## src/rtl/tile_pattern_pkg.sv

```systemverilog
// tile_pattern_pkg: shared encodings and constants for the tile
// pattern generator and its random palette source.
package tile_pattern_pkg;

    typedef logic [1:0] mode_t;

    localparam mode_t MODE_CHECKER = 2'd0;
    localparam mode_t MODE_BOX     = 2'd1;
    localparam mode_t MODE_XOR     = 2'd2;
    localparam mode_t MODE_BARS    = 2'd3;

    localparam logic [1:0] ST_IDLE  = 2'd0;
    localparam logic [1:0] ST_FILL  = 2'd1;
    localparam logic [1:0] ST_READY = 2'd2;

    localparam logic [15:0] DEF_SEED = 16'hACE1;
    localparam logic [15:0] DEF_TAPS = 16'hB400;

    localparam int DIM_W = 10;

    // Saturate a random box dimension to the last pixel of the tile.
    function automatic logic [DIM_W-1:0] clamp_dim(
        input logic [DIM_W-1:0] v,
        input logic [DIM_W-1:0] lim
    );
        return (v >= lim) ? lim - DIM_W'(1) : v;
    endfunction

endpackage

```

## src/rtl/tile_pattern_gen_if.sv

```systemverilog
// tile_pattern_gen_if: raster position, control and colour
// bundle between the sync source and the pattern generator.
interface tile_pattern_gen_if
    import tile_pattern_pkg::*;
#(
    parameter int COLOR_W = 4
);
    logic               display_en;
    logic [11:0]        h_count;
    logic [11:0]        v_count;
    mode_t              mode;
    logic               reroll;
    logic [COLOR_W-1:0] r_out;
    logic [COLOR_W-1:0] g_out;
    logic [COLOR_W-1:0] b_out;
    logic               frame_tick;
    logic               busy;

    modport master (
        output display_en, h_count, v_count, mode, reroll,
        input  r_out, g_out, b_out, frame_tick, busy
    );

    modport slave (
        input  display_en, h_count, v_count, mode, reroll,
        output r_out, g_out, b_out, frame_tick, busy
    );
endinterface

```

## src/rtl/lfsr_gen.sv

```systemverilog
// lfsr_gen: Galois LFSR stepping every clock; a non-zero seed
// with maximal-length taps keeps it out of the all-zero state.
module lfsr_gen
    import tile_pattern_pkg::*;
#(
    parameter int          W     = 16,
    parameter logic [W-1:0] SEED = W'(DEF_SEED),
    parameter logic [W-1:0] TAPS = W'(DEF_TAPS),
    parameter int          OUT_W = 12
) (
    input  logic             clk_in,
    input  logic             reset,
    output logic [OUT_W-1:0] rnd
);
    logic [W-1:0] q;

    // Shift right, folding the taps in when a one drops out.
    always_ff @(posedge clk_in) begin
        if (reset) q <= SEED;
        else       q <= (q >> 1) ^ (q[0] ? TAPS : '0);
    end

    assign rnd = q[OUT_W-1:0];
endmodule

```

## src/rtl/tile_pattern_gen.sv

```systemverilog
// tile_pattern_gen: tiled colour patterns over the active raster;
// random palettes are built in a shadow set, swapped at frame start.
module tile_pattern_gen
    import tile_pattern_pkg::*;
#(
    parameter int               COLOR_W    = 4,
    parameter int               TILE_W     = 100,
    parameter int               TILE_H     = 100,
    parameter int               NUM_COLORS = 4,
    parameter int               LFSR_W     = 16,
    parameter logic [LFSR_W-1:0] SEED      = LFSR_W'(DEF_SEED),
    parameter logic [LFSR_W-1:0] TAPS      = LFSR_W'(DEF_TAPS)
) (
    input  logic              clk_in,
    input  logic              reset,
    tile_pattern_gen_if.slave bus
);
    localparam int PAL_W = 3 * COLOR_W;
    localparam int IDX_W = $clog2(NUM_COLORS);
    localparam int RND_W = (PAL_W > DIM_W) ? PAL_W : DIM_W;
    localparam int K_W   = IDX_W + 1;

    localparam logic [DIM_W-1:0] TW_M1 = DIM_W'(TILE_W - 1);
    localparam logic [DIM_W-1:0] TH_M1 = DIM_W'(TILE_H - 1);
    localparam logic [K_W-1:0]   K_BOX = K_W'(NUM_COLORS);

    logic             frame_start;
    logic             line_start;
    logic [DIM_W-1:0] tx_q, tx_cur;
    logic [DIM_W-1:0] ty_q, ty_cur;
    logic [11:0]      col_q, col_cur;
    logic [11:0]      row_q, row_cur;
    mode_t            mode_q, mode_cur;

    logic [PAL_W-1:0] act_pal [NUM_COLORS];
    logic [PAL_W-1:0] shd_pal [NUM_COLORS];
    logic [DIM_W-1:0] act_bw, act_bh;
    logic [DIM_W-1:0] shd_bw, shd_bh;
    logic [DIM_W-1:0] bw_cur, bh_cur;

    logic [1:0]       state;
    logic             pending;
    logic [K_W-1:0]   k;
    logic             swap;

    logic [IDX_W-1:0] idx;
    logic [PAL_W-1:0] pix;
    logic [PAL_W-1:0] rgb_q;
    logic             tick_q;
    logic [RND_W-1:0] rnd;

    lfsr_gen #(
        .W     (LFSR_W),
        .SEED  (SEED),
        .TAPS  (TAPS),
        .OUT_W (RND_W)
    ) u_lfsr (
        .clk_in (clk_in),
        .reset  (reset),
        .rnd    (rnd)
    );

    assign line_start  = bus.display_en && (bus.h_count == 12'd0);
    assign frame_start = line_start && (bus.v_count == 12'd0);

    // Tile position of the pixel on the inputs right now.
    always_comb begin
        tx_cur  = line_start ? '0 : tx_q;
        col_cur = line_start ? '0 : col_q;
        ty_cur  = ty_q;
        row_cur = row_q;
        if (frame_start) begin
            ty_cur  = '0;
            row_cur = '0;
        end else if (line_start) begin
            if (ty_q == TH_M1) begin
                ty_cur  = '0;
                row_cur = row_q + 12'd1;
            end else begin
                ty_cur  = ty_q + DIM_W'(1);
            end
        end
    end

    // Step the tile counters past each active pixel.
    always_ff @(posedge clk_in) begin
        if (reset) begin
            tx_q  <= '0;
            ty_q  <= '0;
            col_q <= '0;
            row_q <= '0;
        end else if (bus.display_en) begin
            ty_q  <= ty_cur;
            row_q <= row_cur;
            if (tx_cur == TW_M1) begin
                tx_q  <= '0;
                col_q <= col_cur + 12'd1;
            end else begin
                tx_q  <= tx_cur + DIM_W'(1);
                col_q <= col_cur;
            end
        end
    end

    // Pattern mode is latched once per frame.
    always_ff @(posedge clk_in) begin
        if (reset)            mode_q <= MODE_CHECKER;
        else if (frame_start) mode_q <= bus.mode;
    end

    assign mode_cur = frame_start ? bus.mode : mode_q;
    assign swap     = frame_start && (state == ST_READY);
    assign bw_cur   = swap ? shd_bw : act_bw;
    assign bh_cur   = swap ? shd_bh : act_bh;

    // Palette index for the current pixel.
    always_comb begin
        idx = '0;
        unique case (mode_cur)
            MODE_CHECKER: idx = IDX_W'(col_cur + row_cur);
            MODE_BOX:     idx = ((tx_cur < bw_cur) && (ty_cur < bh_cur))
                                ? IDX_W'(1) : '0;
            MODE_XOR:     idx = IDX_W'(col_cur ^ row_cur);
            MODE_BARS:    idx = IDX_W'(col_cur);
            default:      idx = '0;
        endcase
    end

    assign pix = swap ? shd_pal[idx] : act_pal[idx];

    // Register colour (black in blanking) and the frame pulse.
    always_ff @(posedge clk_in) begin
        if (reset) begin
            rgb_q  <= '0;
            tick_q <= 1'b0;
        end else begin
            rgb_q  <= bus.display_en ? pix : '0;
            tick_q <= frame_start;
        end
    end

    // Reroll sequencing: fill shadow, wait for frame start, swap.
    always_ff @(posedge clk_in) begin
        if (reset) begin
            state   <= ST_IDLE;
            pending <= 1'b0;
            k       <= '0;
            act_bw  <= DIM_W'(TILE_W / 2);
            act_bh  <= DIM_W'(TILE_H / 2);
            for (int i = 0; i < NUM_COLORS; i++)
                act_pal[i] <= i[0] ? '1 : '0;
        end else begin
            unique case (state)
                ST_IDLE: begin
                    if (bus.reroll || pending) begin
                        state   <= ST_FILL;
                        pending <= 1'b0;
                        k       <= '0;
                    end
                end
                ST_FILL: begin
                    if (bus.reroll) pending <= 1'b1;
                    if (k == K_BOX) state <= ST_READY;
                    else            k     <= k + K_W'(1);
                end
                ST_READY: begin
                    if (bus.reroll) pending <= 1'b1;
                    if (frame_start) begin
                        state   <= ST_IDLE;
                        act_pal <= shd_pal;
                        act_bw  <= shd_bw;
                        act_bh  <= shd_bh;
                    end
                end
                default: state <= ST_IDLE;
            endcase
        end
    end

    // Shadow writes: one palette entry per FILL cycle, then box size.
    always_ff @(posedge clk_in) begin
        if (!reset && (state == ST_FILL)) begin
            if (k == K_BOX) begin
                shd_bw <= clamp_dim(rnd[DIM_W-1:0], DIM_W'(TILE_W));
                shd_bh <= clamp_dim(rnd[DIM_W-1:0], DIM_W'(TILE_H));
            end else begin
                shd_pal[k[IDX_W-1:0]] <= rnd[PAL_W-1:0];
            end
        end
    end

    assign bus.r_out      = rgb_q[PAL_W-1 -: COLOR_W];
    assign bus.g_out      = rgb_q[2*COLOR_W-1 -: COLOR_W];
    assign bus.b_out      = rgb_q[COLOR_W-1:0];
    assign bus.frame_tick = tick_q;
    assign bus.busy       = pending || (state != ST_IDLE);

endmodule

```

## src/flat_wrapper.sv

```systemverilog
// flat-port wrapper written by rule: the top's interface ports become plain ports
module tile_pattern_gen_flat import tile_pattern_pkg::*;
#(
    parameter int               COLOR_W    = 4,
    parameter int               TILE_W     = 100,
    parameter int               TILE_H     = 100,
    parameter int               NUM_COLORS = 4,
    parameter int               LFSR_W     = 16,
    parameter logic [LFSR_W-1:0] SEED      = LFSR_W'(DEF_SEED),
    parameter logic [LFSR_W-1:0] TAPS      = LFSR_W'(DEF_TAPS)
)
  (clk_in, reset, bus_display_en, bus_h_count, bus_v_count, bus_mode, bus_reroll, bus_r_out, bus_g_out, bus_b_out, bus_frame_tick, bus_busy);
  tile_pattern_gen_if #(.COLOR_W(COLOR_W)) bus_i ();
  input  logic clk_in;
  input  logic reset;
  input wire logic [$bits(bus_i.display_en)-1:0] bus_display_en;
  input wire logic [$bits(bus_i.h_count)-1:0] bus_h_count;
  input wire logic [$bits(bus_i.v_count)-1:0] bus_v_count;
  input wire logic [$bits(bus_i.mode)-1:0] bus_mode;
  input wire logic [$bits(bus_i.reroll)-1:0] bus_reroll;
  output wire logic [$bits(bus_i.r_out)-1:0] bus_r_out;
  output wire logic [$bits(bus_i.g_out)-1:0] bus_g_out;
  output wire logic [$bits(bus_i.b_out)-1:0] bus_b_out;
  output wire logic [$bits(bus_i.frame_tick)-1:0] bus_frame_tick;
  output wire logic [$bits(bus_i.busy)-1:0] bus_busy;
  assign bus_i.display_en = bus_display_en;
  assign bus_i.h_count = bus_h_count;
  assign bus_i.v_count = bus_v_count;
  assign bus_i.mode = bus_mode;
  assign bus_i.reroll = bus_reroll;
  assign bus_r_out = bus_i.r_out;
  assign bus_g_out = bus_i.g_out;
  assign bus_b_out = bus_i.b_out;
  assign bus_frame_tick = bus_i.frame_tick;
  assign bus_busy = bus_i.busy;
  tile_pattern_gen #(.COLOR_W(COLOR_W), .TILE_W(TILE_W), .TILE_H(TILE_H), .NUM_COLORS(NUM_COLORS), .LFSR_W(LFSR_W), .SEED(SEED), .TAPS(TAPS)) u_core (.clk_in(clk_in), .reset(reset), .bus(bus_i));
endmodule
```

## config.mk

```make
export PLATFORM = asap7
export DESIGN_NAME = tile_pattern_gen_flat
export DESIGN_NICKNAME = d
export VERILOG_FILES = /design/src/rtl/tile_pattern_pkg.sv /design/src/rtl/tile_pattern_gen_if.sv /design/src/rtl/lfsr_gen.sv /design/src/rtl/tile_pattern_gen.sv /design/src/flat_wrapper.sv
export SDC_FILE = /design/constraint.sdc
export NUM_CORES = 1
export LEC_CHECK = 0
export ABC_AREA = 1
export BUFFER_PORTS_ARGS = -buffer_cell BUFx2_ASAP7_75t_R
export CAP_MARGIN = 20
export CELL_PAD_IN_SITES_DETAIL_PLACEMENT = 0
export CELL_PAD_IN_SITES_GLOBAL_PLACEMENT = 1
export CORE_MARGIN = 1
export CORE_UTILIZATION = 49
export CORNER = BC
export CTS_CLUSTER_SIZE = 20
export DETAILED_ROUTE_END_ITERATION = 16
export PLACE_DENSITY_LB_ADDON = 0.2
export SYNTH_ARGS = -nofsm -noshare
export SYNTH_HDL_FRONTEND = slang
export SYNTH_SLANG_ARGS = --single-unit
export TNS_END_PERCENT = 5
```

## constraint.sdc

```tcl
# times in ps, capacitances in fF
create_clock -name clk_in -period 430 [get_ports clk_in]
set_input_delay 107.5 -clock clk_in [delete_from_list [all_inputs] [get_ports clk_in]]
set_output_delay 107.5 -clock clk_in [all_outputs]
set_load 0.5 [all_outputs]
```

# After elaboration in Yosys (flattened, before gate mapping)
# Cells that the tools add are included.
dict set report classes {
  bitwise_logic 6
  n_eq_ne 13
  add_sub_neg 6
  order_cmp 6
  mux 35
  n_reduce_logical 24
}
# cell count
set op_table {}
lappend op_table {{12-bit two-way mux} 11}
lappend op_table {{10-bit two-way mux} 6}
lappend op_table {{12-bit binary-select mux with 2-bit select} 2}
lappend op_table {{48-bit bitwise mux} 1}
lappend op_table {{12-bit by 1-bit adder with 12-bit output, second input constant} 2}
lappend op_table {{12-bit demux with 2-bit select} 1}
lappend op_table {{12-bit logical NOT} 2}
lappend op_table {{10-bit by 1-bit adder with 10-bit output, second input constant} 2}
lappend op_table {{10-bit by 7-bit == test with 1-bit output, second input constant} 2}
lappend op_table {{10-bit less-than comparator} 2}
lappend op_table {{16-bit two-way mux} 1}
lappend op_table {{15-bit by 16-bit XOR with 16-bit output} 1}
lappend op_table {{10-bit by 7-bit greater-or-equal comparator with 1-bit output, second input constant} 1}
lappend op_table {{3-bit AND reduction} 3}
lappend op_table {{2-bit two-way mux} 4}
lappend op_table {{2-bit case mux with 4 select lines} 1}
lappend op_table {{2-bit == test, second input constant} 3}
lappend op_table {{3-bit greater-or-equal comparator, second input constant} 2}
lappend op_table {{1-bit logical AND} 6}
lappend op_table {{3-bit two-way mux} 2}
lappend op_table {{2-bit by 1-bit != test with 1-bit output, second input constant} 3}
lappend op_table {{2-bit inverter with 3-bit output} 2}
lappend op_table {{2-bit case mux with 3 select lines} 1}
lappend op_table {{3-bit case mux with 2 select lines} 1}
lappend op_table {{other kinds (16)} 28}
dict set report totals {
  out_inout_bits 14
  reg_bits 197
  elab_cells 111
  input_bits 30
}

# Logic depth before layout (Yosys ltp)
# Gate-level depths: netlist (run 1).
dict set report depth {
  word_depth 14
  ltp_mapped 23
}

# Hierarchy
# A second synthesis (run 1) with hierarchy kept.
dict set report hier_totals {
  hier_cells 1171
  hier_area_um2 142.578
}
# mod area_each_um2 cells_per_inst n_inst
set by_module_without_submodules {}
lappend by_module_without_submodules {tile_pattern_gen 134.092 1108 1}
lappend by_module_without_submodules {lfsr_gen 8.486 63 1}

# Worst setup path after synthesis (run 1)
# OpenSTA, ideal clock, no wires.
dict set report synth_path {
  path_type {input port to flip-flop}
  start {input port bus_v_count[2]}
  end {register u_core.rgb_q[11]}
  slack_ps 20.5
  stages 17
  required_time_ps 414.8
  n_path_buf 3
  arrival_time_ps 394.4
  path_cell_list {NOR2x1 > NAND2x1 > NOR2x1 > NAND2x2 > NOR2x2 > BUFx4f > NOR2x1 > XOR2x2 > XNOR2x2 > AOI21x1 > BUFx3 > INVx1 > BUFx2 > OAI21x1 > NOR2x1 > NOR2x2 > NOR2x2}
}
dict set report synth_between {
  elab_chain_len 13
  word_cells_on_any_way 26
  cone_classes {add/sub: 1; order compare: 2; eq/ne: 3; mux: 13; bitwise: 2; reduce/logical: 5}
}
# item line
set synth_lines {}
lappend synth_lines {{from (decl)} flat_wrapper.sv:18} ;# input wire logic [$bits(bus_i.v_count)-1:0] bus_v_count;
lappend synth_lines {{12-bit logical NOT *} tile_pattern_gen.sv:64} ;# assign frame_start = line_start && (bus.v_count == 12'd0);
lappend synth_lines {{1-bit logical AND *} tile_pattern_gen.sv:64}
lappend synth_lines {{1-bit logical AND} tile_pattern_gen.sv:112} ;# assign swap = frame_start && (state == ST_READY);
lappend synth_lines {{10-bit two-way mux} tile_pattern_gen.sv:114} ;# assign bh_cur = swap ? shd_bh : act_bh;
lappend synth_lines {{10-bit less-than comparator} tile_pattern_gen.sv:121} ;# MODE_BOX: idx = ((tx_cur < bw_cur) && (ty_cur < bh_cur))
lappend synth_lines {{1-bit logical AND} tile_pattern_gen.sv:121}
lappend synth_lines {{1-bit two-way mux} tile_pattern_gen.sv:122} ;# ? IDX_W'(1) : '0;
lappend synth_lines {{2-bit case mux with 4 select lines} tile_pattern_gen.sv:119} ;# unique case (mode_cur)
lappend synth_lines {{2-bit inverter with 3-bit output (implied by the code)} tile_pattern_gen.sv:129} ;# assign pix = swap ? shd_pal[idx] : act_pal[idx];
lappend synth_lines {{12-bit binary-select mux with 2-bit select} tile_pattern_gen.sv:129}
lappend synth_lines {{12-bit two-way mux (implied by the code) (2 in series)} tile_pattern_gen.sv:129}
lappend synth_lines {{12-bit two-way mux *} tile_pattern_gen.sv:129}
lappend synth_lines {{to (signal assigned)} tile_pattern_gen.sv:137} ;# rgb_q <= bus.display_en ? pix : '0;
lappend synth_lines {{to (decl)} tile_pattern_gen.sv:48} ;# logic [PAL_W-1:0] rgb_q;
# Every way passes the cells marked *; elsewhere a longest branch is shown, timed or not. The select of a mux whose other input is x is not followed.
# A chain may end at the register's enable or synchronous reset.

# Final worst setup path (run 1)
dict set report layout_path {
  start {input port bus_display_en}
  end {register u_core.rgb_q[11]}
}
dict set report layout_between {
  elab_chain_len 13
  word_cells_on_any_way 32
  cone_classes {add/sub: 1; order compare: 2; eq/ne: 3; mux: 17; bitwise: 3; reduce/logical: 6}
}
# item line
set layout_lines {}
lappend layout_lines {{from (decl)} flat_wrapper.sv:16} ;# input wire logic [$bits(bus_i.display_en)-1:0] bus_display_en;
lappend layout_lines {{1-bit logical AND} tile_pattern_gen.sv:63} ;# assign line_start = bus.display_en && (bus.h_count == 12'd0);
lappend layout_lines {{1-bit logical AND} tile_pattern_gen.sv:64}
lappend layout_lines {{1-bit logical AND} tile_pattern_gen.sv:112}
lappend layout_lines {{10-bit two-way mux} tile_pattern_gen.sv:114}
lappend layout_lines {{10-bit less-than comparator} tile_pattern_gen.sv:121}
lappend layout_lines {{1-bit logical AND} tile_pattern_gen.sv:121}
lappend layout_lines {{1-bit two-way mux} tile_pattern_gen.sv:122}
lappend layout_lines {{2-bit case mux with 4 select lines} tile_pattern_gen.sv:119}
lappend layout_lines {{2-bit inverter with 3-bit output (implied by the code)} tile_pattern_gen.sv:129}
lappend layout_lines {{12-bit binary-select mux with 2-bit select} tile_pattern_gen.sv:129}
lappend layout_lines {{12-bit two-way mux (implied by the code) (2 in series)} tile_pattern_gen.sv:129}
lappend layout_lines {{12-bit two-way mux} tile_pattern_gen.sv:129}
# Several ways; a longest one is shown, not always the timed one. The select of a mux whose other input is x is not followed.

==> Implementation_results.wiki, run 1 <==
{| class="wikitable"
! Metric !! Value
|-
| CTS root buf || BUFx4_ASAP7_75t_R
|-
| Sum Neg Setup Slack || 0 ps
|-
| DP Wirelength || 1.903 mm
|-
| Routed len/inst || 1.884 um
|-
| Post-synthesis compound-gate area fraction || 25.75%
|-
| Routing usage on M2 || 20.92%
|-
| Sequential-to-total area share from yosys stat || 36.32%
|-
| Maximum clock skew at final layout || 4.844 ps
|-
| Worst Setup Slack post-DPL || -7.624 ps
|-
| Number of global-route vias before repair || 8917
|-
| Count of distinct cell types in the synthesized netlist || 32
|-
| Number of warnings issued by yosys || 1
|-
| DRT M2 WL || 1.113 mm
|-
| Final Wtd Congestion || 0.5613
|-
| Largest driver fanout on the critical path || 27
|-
| Start point of the worst min-delay path || u_core.u_lfsr.q[15]
|-
| Flip-flop and latch count after synthesis || 177
|-
| Routed vias || 9307
|-
| Layout Nets || 1284
|-
| Count of hold buffers inserted by post-cts repair || 0
|-
| Capturing point of the worst reg2reg path || u_core.rgb_q[11]
|-
| Worst hold-check path type || flip-flop to flip-flop
|-
| Setup Buffers After CTS || 0
|-
| Worst reg-to-reg setup slack || 68 ps
|-
| Maximum vdd ir drop || 3.322 mV
|-
| Wire length of the first global-routing pass || 4.280 mm
|-
| Final setup vio count || 0
|-
| Number of core rows || 62
|-
| Slew of the pin with the lowest slew margin || 173.3 ps
|-
| Pins Over Slew Limit || 0
|-
| Number of inserted filler cells in the final layout || 1569
|-
| PD cells || 9982 mW/mm^2
|-
| Synthesized-area fraction occupied by xor and xnor cells || 0.7899%
|-
| Remaining antenna violation count || 0
|-
| Remaining global-route overflow || 0
|-
| Critical path endpoint category || flip-flop
|-
| All-Layer GR Usage || 9.135%
|-
| Drt first pass iters || 4
|-
| Most Used Layer, Global Route || M2
|-
| Sequential Area || 51.61 um^2
|-
| Worst setup margin || 51.16 ps
|-
| Area after DPL || 153.2 um^2
|-
| Total number of H-tree levels || 4
|-
| Pin count of the biggest net entering global routing || 76
|-
| M3 wire len || 1.337 mm
|-
| Top-level port count || 44
|-
| Area of the die || 362.1 um^2
|-
| Maximum frequency from static timing analysis || 2640 MHz
|-
| Detail-routed via count per cell || 6.691
|-
| RSZ-0062 raised after global routing || false
|-
| Length of routed M4 wiring || 116 um
|-
| Ant. Diodes || 0
|-
| Outcome || finished clean
|-
| Resized cells post-CTS || 0
|-
| Combinational family with the most area after synthesis || simple AND/OR/NAND/NOR gates
|-
| CTS Sinks || 177
|-
| Req. time, crit path || 481 ps
|-
| Final-report hold violation count || 0
|-
| Synthesized instance count || 1157
|-
| Fraction of the mapped netlist area in simple logic gates || 28.62%
|-
| Std-Cell Core Area || 283.8 um^2
|-
| Final routed DRC violation total || 0
|-
| Max-cap viol count || 0
|-
| WL final || 2.621 mm
|-
| Category of the most critical setup path || input port to flip-flop
|-
| Multi-input logic area || 78.46 um^2
|-
| Initial core utilization || 50.07%
|-
| CTS clock-pin slew for the worst setup and hold paths || 13 ps
|-
| DR iter-0 viols || 111
|-
| Signed area change from the synthesized netlist to the final layout || 12.41%
|-
| Startpoint Class || input port
|-
| Worst Hold Depth || 1
|-
| Global-route M3 utilization || 19.55%
|-
| Net count of the mapped netlist || 1187
|-
| Fraction of final layout cells with drive strength greater than 1 || 26.12%
|-
| Final period util || 88.10%
|-
| CTS tree || built
|-
| Average size of a mapped cell || 0.1228 um^2
|-
| Hold endpoint || u_core.u_lfsr.q[14]
|-
| Die Span Y || 19.03 um
|-
| GR M4 Demand/Resource || 1.726%
|-
| Final instance area || 159.8 um^2
|-
| Max_slew headroom || 45.86%
|-
| Most used cells in the layout excluding fill and tap cells || DFFHQNx1_ASAP7_75t_R, INVx1_ASAP7_75t_R, NOR2x1_ASAP7_75t_R
|-
| Depth of the most critical reg-to-reg path || 18
|-
| Leak || 107.4 nW
|-
| Leading cell type in the layout, fill and taps excluded || DFFHQNx1_ASAP7_75t_R
|-
| Post-synthesis adder-cell area fraction || 0%
|-
| Total clock buffers created by CTS || 17
|-
| Die width || 19.03 um
|-
| CTS max path bufs || 2
|-
| Launch instance of the worst register-to-register path || u_core.ty_q[0]
|-
| Total power of the final layout || 1.595 mW
|-
| Later-pin clock latency in the skew report || 64 ps
|-
| Synthesized area || 142.1 um^2
|-
| Count of buffers from port buffering || 43
|-
| Post-route minimum period || 378.8 ps
|-
| Signal arrival time at the worst endpoint || 430 ps
|}
sequential cells by signal (all words and copies together) (netlist names):
register	flops
u_core.mode_q	2
u_core.rgb_q	12
u_core.tx_q	10
u_core.state	2
u_core.pending	1
u_core.col_q	2
u_core.ty_q	10
u_core.shd_pal	48
u_core.u_lfsr.q	16
u_core.shd_bw	10
u_core.row_q	2
u_core.act_bw	10
u_core.bus.frame_tick	1
u_core.k	3
u_core.act_pal	48
final cells by class:
type,instances,share of cell area (%)
inverters,167,4.618
well taps,124,2.263
repair buffers,133,7.583
flip-flops and latches,177,32.31
clock inverters,5,0.3194
multi-input cells,758,49.11
clock buffers,27,3.805
synthesized netlist by cell type, drive strengths merged:
cell type | number | area share, %
OR3 | 1 | 0.062
XOR2 | 6 | 0.68
AND3 | 31 | 1.9
BUF | 55 | 3.4
XNOR2 | 1 | 0.11
NOR3 | 10 | 1.1
AO32 | 8 | 0.66
OA211 | 2 | 0.16
NOR2 | 165 | 11
OAI21 | 119 | 9.8
AOI211 | 2 | 0.25
NAND2 | 110 | 7.1
OR4 | 5 | 0.36
AOI21 | 66 | 5.4
AND5 | 4 | 0.33
DFFHQN | 177 | 36
AO21 | 61 | 3.8
AND2 | 55 | 3.6
AND4 | 1 | 0.072
INV | 167 | 5.2
NAND3 | 31 | 3.6
OA21 | 80 | 5.7
through the flow:
| step | instances | hold slack (ps) | util [%] |
|---|---|---|---|
| finish | 1391 | 29.64 | 56.29 |
| global route | 1391 | 31.54 | 56.29 |
| CTS | 1391 | 29.64 | 56.29 |
| detailed placement | 1359 | 31.02 | 53.97 |
| global placement | 1359 | 30.70 | 53.97 |
| floorplan | 1157 | 30.38 | - |
worst max-delay path, stage by stage:
cell and delay [ps]:
BUFx2_ASAP7_75t_R 14, INVx3_ASAP7_75t_R 7, BUFx6f_ASAP7_75t_R 12, NOR2x2_ASAP7_75t_R 8, INVx2_ASAP7_75t_R 8, NOR2x2_ASAP7_75t_R 9, NAND2x2_ASAP7_75t_R 12, NOR2x2_ASAP7_75t_R 21
NAND3x1_ASAP7_75t_R 31, NAND2x2_ASAP7_75t_R 17, INVx1_ASAP7_75t_R 12, NAND3x1_ASAP7_75t_R 11, NAND2x2_ASAP7_75t_R 12, NAND2x1_ASAP7_75t_R 9, NOR2x1_ASAP7_75t_R 10, AND2x4_ASAP7_75t_R 15
OAI21x1_ASAP7_75t_R 13, BUFx6f_ASAP7_75t_R 24, AND2x2_ASAP7_75t_R 25, NOR2x1_ASAP7_75t_R 11, NOR2x2_ASAP7_75t_R 12, NOR2x2_ASAP7_75t_R 7
routing by layer:
metal / vias up / part of all wire [%]
M3: 274 / 51
M2: 5079 / 42
M5: 0 / 2.0
M7: - / 0
M4: 46 / 4.4
M1: 3908 / -
M6: 0 / 0
worst max path at each step:
| stage | slack, ps | start | endpoint |
|---|---|---|---|
| floorplan | 20 | bus_v_count[2] | u_core.rgb_q[11] |
| CTS | 61 | bus_display_en | u_core.rgb_q[11] |
| detailed placement | -8 | bus_display_en | u_core.rgb_q[11] |
| global placement | -4 | bus_display_en | u_core.rgb_q[11] |
| finish | 51 | bus_display_en | u_core.rgb_q[11] |
| global route | 47 | bus_display_en | u_core.rgb_q[11] |
cells by family after synthesis:
family	Yosys count
compound gates	338
simple gates	413
xor+xnor	7
flops	177
buf+inv	222
power breakdown:
group / internal, mW / leakage [nW] / switching, mW
clock: 0.410 / 6.30 / 0.251
combinational: 0.0877 / 74.4 / 0.103
sequential: 0.707 / 26.7 / 0.0370
Power figures use the tool's default switching activity.
==> run 2: changes to the inputs <==
- CTS_BUF_LIST: unset -> BUFx4_ASAP7_75t_R BUFx8_ASAP7_75t_R BUFx16f_ASAP7_75t_R
==> Implementation_results.wiki, run 2 (synthesis gave the netlist of run 1 again) <==
{| class="wikitable"
! Metric !! Value
|-
| Leading cell type in the layout, fill and taps excluded || DFFHQNx1_ASAP7_75t_R
|-
| Final period util || 85.60% (-2.5 points)
|-
| Area of the die || 362.1 um^2 (unchanged)
|-
| Post-route minimum period || 368.1 ps (-10.78 ps)
|-
| Routed len/inst || 1.885 um (about the same)
|-
| Leak || 108.5 nW (+1.0%)
|-
| Delay contributed by the slowest stage of the critical path || 31 ps (about the same)
|-
| CTS tree || built
|-
| Req. time, crit path || 492 ps (+11 ps)
|-
| Fraction of final layout cells with drive strength greater than 1 || 26.12% (unchanged)
|-
| Drt first pass iters || 4 (unchanged)
|-
| Category of the most critical setup path || input port to flip-flop
|-
| Worst Setup Slack post-DPL || -7.624 ps (unchanged)
|-
| Final Wtd Congestion || 0.5613 (unchanged)
|-
| Detail-routed via count per cell || 6.704 (+0.19%)
|-
| Maximum frequency from static timing analysis || 2717 MHz (+2.9%)
|-
| Outcome || finished clean
|-
| Slew of the pin with the lowest slew margin || 174.6 ps (+1.324 ps)
|-
| Initial core utilization || 50.07% (unchanged)
|-
| Depth of the most critical reg-to-reg path || 18 (unchanged)
|-
| Pin count of the biggest net entering global routing || 76 (unchanged)
|-
| RSZ-0062 raised after global routing || false
|-
| Critical path endpoint category || flip-flop
|-
| Pins Over Slew Limit || 0 (unchanged)
|-
| Slowest cell on the critical path || NAND3x1_ASAP7_75t_R
|-
| Area after DPL || 153.2 um^2 (unchanged)
|-
| Signed area change from the synthesized netlist to the final layout || 13.11%
|-
| Number of global-route vias before repair || 8899 (-0.20%)
|-
| Wire length of the first global-routing pass || 4.295 mm (+0.35%)
|-
| Die width || 19.03 um (unchanged)
|-
| Total clock buffers created by CTS || 17 (unchanged)
|-
| CTS root buf || BUFx4_ASAP7_75t_R
|-
| Ant. Diodes || 0 (unchanged)
|-
| Most common cell type on the critical path || NOR2x2_ASAP7_75t_R
|-
| Final Util || 56.64% (+0.35 points)
|-
| DR iter-0 viols || 115 (+3.6%)
|-
| Final-report hold violation count || 0 (unchanged)
|-
| Later-pin clock latency in the skew report || 80 ps (+16 ps)
|-
| Routed vias || 9325 (+0.19%)
|-
| Setup Buffers After CTS || 0 (unchanged)
|-
| Startpoint Class || input port
|-
| Die Span Y || 19.03 um (unchanged)
|-
| Cell-by-cell trace of the critical path || BUFx2, INVx3, BUFx6f, NOR2x2, INVx2, NOR2x2, NAND2x2, NOR2x2, NAND3x1, NAND2x2, INVx1, NAND3x1, NAND2x2, NAND2x1, NOR2x1, AND2x4, OAI21x1, BUFx6f, AND2x2, NOR2x1, NOR2x1, NOR2x2
|-
| Std-Cell Core Area || 283.8 um^2 (unchanged)
|-
| Total number of H-tree levels || 4 (unchanged)
|-
| CTS clock-pin slew for the worst setup and hold paths || 12 ps (about the same)
|-
| All-Layer GR Usage || 9.188% (+0.053 points)
|-
| Sequential Area || 51.61 um^2 (unchanged)
|-
| Remaining antenna violation count || 0 (unchanged)
|-
| Layout Nets || 1284 (unchanged)
|-
| Number of core rows || 62 (unchanged)
|-
| Length of routed M4 wiring || 110 um (-5.2%)
|-
| Max_slew headroom || 45.44% (-0.41 points)
|-
| Multi-input logic area || 78.46 um^2 (unchanged)
|-
| Number of inserted filler cells in the final layout || 1565 (-0.25%)
|-
| Final routed DRC violation total || 0 (unchanged)
|-
| Worst reg-to-reg setup slack || 65 ps (-3 ps)
|-
| DP Wirelength || 1.903 mm (unchanged)
|-
| PD cells || 10520 mW/mm^2 (+5.4%)
|-
| Count of buffers from port buffering || 43 (unchanged)
|-
| Worst Hold Depth || 1 (unchanged)
|-
| CTS Sinks || 177 (unchanged)
|-
| Remaining global-route overflow || 0 (unchanged)
|-
| CTS max path bufs || 2 (unchanged)
|-
| WL final || 2.622 mm (about the same)
|-
| M3 wire len || 1.341 mm (+0.30%)
|-
| Top-level port count || 44 (unchanged)
|-
| Largest driver fanout on the critical path || 27 (unchanged)
|-
| Count of hold buffers inserted by post-cts repair || 0 (unchanged)
|-
| Final instance area || 160.8 um^2 (+0.62%)
|-
| Resized cells post-CTS || 0 (unchanged)
|-
| Maximum vdd ir drop || 4.579 mV (+38%)
|-
| Signal arrival time at the worst endpoint || 430 ps (about the same)
|-
| Worst hold-check path type || flip-flop to flip-flop
|-
| Worst setup margin || 61.94 ps (+10.78 ps)
|-
| Max-cap viol count || 0 (unchanged)
|-
| Sum Neg Setup Slack || 0 ps (unchanged)
|-
| Most used cells in the layout excluding fill and tap cells || DFFHQNx1_ASAP7_75t_R, INVx1_ASAP7_75t_R, NOR2x1_ASAP7_75t_R
|-
| DRT M2 WL || 1.113 mm (unchanged)
|-
| Maximum clock skew at final layout || 6.224 ps (+1.380 ps)
|-
| Final setup vio count || 0 (unchanged)
|}
-- run 2: changes by cell type in the layout (fill, tap and decap cells not counted), sizes merged --
cell	before	now
INV	172	175
BUF	160	157
-- run 2: layout make-up --
class                   count  share of cell area (%)
inverters                 167                   4.589
well taps                 124                   2.249
clock inverters             8                  0.4263
repair buffers            133                   7.537
flip-flops and latches    177                   32.11
clock buffers              24                   4.290
multi-input cells         758                   48.80
-- run 2: per-stage QoR --
step / hold WS [ps] / power, mW / std cells
CTS: 27.44 / 1.702 / 1391
global route: 29.64 / 1.733 / 1391
detailed placement: 31.02 / 0.9554 / 1359
global placement: 30.70 / 0.9543 / 1359
finish: 29.11 / 1.692 / 1391
floorplan: 30.38 / 0.9252 / 1157
-- run 2: path summary, 6_finish.rpt --
check,startpoint,endpoint
min reg2reg,u_core.u_lfsr.q[15],u_core.u_lfsr.q[14]
max reg2reg,u_core.ty_q[0],u_core.rgb_q[10]
max,bus_display_en,u_core.rgb_q[10]
min,u_core.u_lfsr.q[15],u_core.u_lfsr.q[14]
-- run 2: report_power, final --
part           internal (mW)  leakage [nW]  total [mW]  switching [mW]
combinational         0.0877          74.4       0.191           0.103
clock                  0.479          7.41       0.757           0.278
sequential             0.708          26.7       0.745          0.0370
total                   1.27           108        1.69           0.418
-- run 2: metal layers --
layer  part of all wire, %  up-vias  GRT usage (%)
M4                     4.2       53          1.833
M2                      42     5120          20.94
M7                       0        -              0
M3                      51      244          19.58
M5                     2.1        0          2.063
M1                       -     3908              -
M6                       0        0              0
-- run 2: critical path, delay by kind of cell --
kind                   cells  cell delay, ps
AO/OA/AOI/OAI              1              14
buffers and inverters      6              77
AND/OR/NAND/NOR           15             210
==> run 3: changes to the inputs <==
- CAP_MARGIN: 20 -> 10
- GPL_ROUTABILITY_DRIVEN: unset -> 0
- PLACE_DENSITY: unset -> 0.91
- PLACE_DENSITY_LB_ADDON: 0.2 -> unset
==> Implementation_results.wiki, run 3 (synthesis gave the netlist of run 1 again) <==
{| class="wikitable"
! Metric !! Value
|-
| DR iter-0 viols || 161 (+40%)
|-
| Final Util || 56.32% (-0.32 points)
|-
| Later-pin clock latency in the skew report || 83 ps (+3 ps)
|-
| CTS max path bufs || 2 (unchanged)
|-
| Total power of the final layout || 1.674 mW (-1.1%)
|-
| Total clock buffers created by CTS || 17 (unchanged)
|-
| Kind of cell adding the most delay to the critical path || simple AND/OR/NAND/NOR gates
|-
| Most common cell type on the critical path || NOR2x1_ASAP7_75t_R
|-
| Number of inserted filler cells in the final layout || 1416 (-9.5%)
|-
| CTS root buf || BUFx4_ASAP7_75t_R
|-
| Capturing point of the worst reg2reg path || u_core.rgb_q[11]
|-
| Signed area change from the synthesized netlist to the final layout || 12.47%
|-
| Category of the most critical setup path || input port to flip-flop
|-
| Depth of the most critical reg-to-reg path || 19 (+1)
|-
| RSZ-0062 raised after global routing || false
|-
| Maximum clock skew at final layout || 6.933 ps (+0.7093 ps)
|-
| Delay contributed by the slowest stage of the critical path || 25 ps (-6 ps)
|-
| Die width || 19.03 um (unchanged)
|-
| Count of hold buffers inserted by post-cts repair || 0 (unchanged)
|-
| Number of global-route vias before repair || 8875 (-0.27%)
|-
| Routed len/inst || 1.910 um (+1.3%)
|-
| Final routed DRC violation total || 0 (unchanged)
|-
| Fraction of final layout cells with drive strength greater than 1 || 25.10% (-1.0 points)
|-
| Setup Buffers After CTS || 0 (unchanged)
|-
| Initial core utilization || 50.07% (unchanged)
|-
| Layout Nets || 1268 (-1.2%)
|-
| Leak || 105.5 nW (-2.8%)
|-
| Cell-by-cell trace of the critical path || BUFx2, INVx3, NOR2x1, BUFx3, NAND3x1, NOR2x1, NAND2x2, OAI21x1, NAND2x1, NOR2x1, NAND2x1, NOR2x1, NAND2x1, NOR2x1, NAND3x1, OAI21x1, BUFx6f, BUFx6f, AND2x2, NOR2x1, NOR2x2, NOR2x2
|-
| Drt first pass iters || 3 (-1)
|-
| Remaining global-route overflow || 0 (unchanged)
|-
| Outcome || finished clean
|-
| CTS Sinks || 177 (unchanged)
|-
| Count of buffer and inverter cells on the critical path || 5 (-1)
|-
| Area of the die || 362.1 um^2 (unchanged)
|-
| Top-level port count || 44 (unchanged)
|-
| Ant. Diodes || 0 (unchanged)
|-
| Maximum frequency from static timing analysis || 2793 MHz (+2.8%)
|-
| Worst hold-check path type || flip-flop to flip-flop
|-
| Number of core rows || 62 (unchanged)
|-
| Post-route minimum period || 358.1 ps (-9.974 ps)
|-
| Slowest cell on the critical path || NAND2x2_ASAP7_75t_R
|-
| Pins Over Slew Limit || 0 (unchanged)
|-
| Detail-routed via count per cell || 6.809 (+1.6%)
|-
| Worst reg-to-reg setup slack || 78 ps (+13 ps)
|-
| Std-Cell Core Area || 283.8 um^2 (unchanged)
|-
| Crit path capture || u_core.rgb_q[11]
|-
| Req. time, crit path || 494 ps (+2 ps)
|-
| Wire length of the first global-routing pass || 4.268 mm (-0.63%)
|-
| All-Layer GR Usage || 8.992% (-0.20 points)
|-
| Sum Neg Setup Slack || 0 ps (unchanged)
|-
| Count of buffers from port buffering || 43 (unchanged)
|-
| Signal arrival time at the worst endpoint || 422 ps (-8 ps)
|-
| Total number of H-tree levels || 4 (unchanged)
|-
| Worst Setup Slack post-DPL || -3.787 ps (+3.837 ps)
|-
| Slew of the pin with the lowest slew margin || 178.3 ps (+3.750 ps)
|-
| Resized cells post-CTS || 0 (unchanged)
|-
| DP Wirelength || 1.949 mm (+2.4%)
|-
| Sequential Area || 51.61 um^2 (unchanged)
|-
| Worst setup margin || 71.91 ps (+9.975 ps)
|-
| CTS clock-pin slew for the worst setup and hold paths || 15 ps (+3 ps)
|-
| Largest driver fanout on the critical path || 11 (-59%)
|-
| Max-cap viol count || 0 (unchanged)
|-
| Cell depth of the worst setup path || 22 (unchanged)
|-
| Critical path endpoint category || flip-flop
|-
| Startpoint Class || input port
|-
| Launch instance of the worst register-to-register path || u_core.ty_q[0]
|-
| Routed vias || 9363 (+0.41%)
|-
| Leading cell type in the layout, fill and taps excluded || DFFHQNx1_ASAP7_75t_R
|-
| Die Span Y || 19.03 um (unchanged)
|-
| Most used cells in the layout excluding fill and tap cells || DFFHQNx1_ASAP7_75t_R, INVx1_ASAP7_75t_R, NOR2x1_ASAP7_75t_R
|-
| Final period util || 83.28% (-2.3 points)
|-
| WL final || 2.626 mm (+0.15%)
|-
| PD cells || 10470 mW/mm^2 (-0.50%)
|-
| Startpoint of the worst setup timing path || bus_display_en
|-
| Max_slew headroom || 44.27% (-1.2 points)
|-
| Pin count of the biggest net entering global routing || 62 (-18%)
|-
| Final-report hold violation count || 0 (unchanged)
|-
| Cell Count, Final, Fillers Out || 1375 (-1.2%)
|-
| Number of placed cells counting well taps || 1343 (-1.2%)
|-
| Multi-input logic area || 78.40 um^2 (about the same)
|-
| Remaining antenna violation count || 0 (unchanged)
|-
| Final setup vio count || 0 (unchanged)
|-
| CTS tree || built
|-
| Maximum vdd ir drop || 4.294 mV (-6.2%)
|}
-- run 3: worst min-delay path by stage --
stage | cells after the start | slack [ps] | from | to
after global routing | 1 | 27 | u_core.u_lfsr.q[12] | u_core.u_lfsr.q[11]
after global placement | 1 | 31 | u_core.u_lfsr.q[12] | u_core.u_lfsr.q[11]
final | 1 | 23 | u_core.u_lfsr.q[12] | u_core.u_lfsr.q[11]
after CTS | 1 | 25 | u_core.u_lfsr.q[12] | u_core.u_lfsr.q[11]
after detailed placement | 1 | 31 | u_core.u_lfsr.q[12] | u_core.u_lfsr.q[11]
after floorplan | 1 | 30 | u_core.u_lfsr.q[12] | u_core.u_lfsr.q[11]
-- run 3: area by class of cell --
class	count	area share, %
Multi-Input combinational cell	758	49.04
Sequential cell	177	32.29
Timing Repair Buffer	117	6.558
Inverter	167	4.615
Clock buffer	18	3.384
Tap cell	124	2.262
Clock inverter	14	1.852
-- run 3: layer usage --
metal | vias up | wire, um | GRT usage, %
M2 | 5101 | 1050 | 20.20
M3 | 345 | 1361 | 19.62
M1 | 3876 | - | -
M7 | - | 0 | 0
M6 | 0 | 0 | 0
M4 | 41 | 169 | 2.017
M5 | 0 | 43 | 1.511
-- run 3: where the power goes --
group	internal (mW)	leakage (nW)	total [mW]	switching, mW
clock	0.410	7.12	0.738	0.328
sequential	0.706	26.7	0.743	0.0370
combinational	0.0879	71.7	0.193	0.105
-- run 3: per-stage QoR --
stage | hold WS, ps | area [um^2]
final | 23.32 | 159.9
after global routing | 27.08 | 159.9
after CTS | 24.96 | 159.9
after detailed placement | 30.87 | 151.5
after global placement | 30.71 | 151.5
after floorplan | 30.38 | 142.1
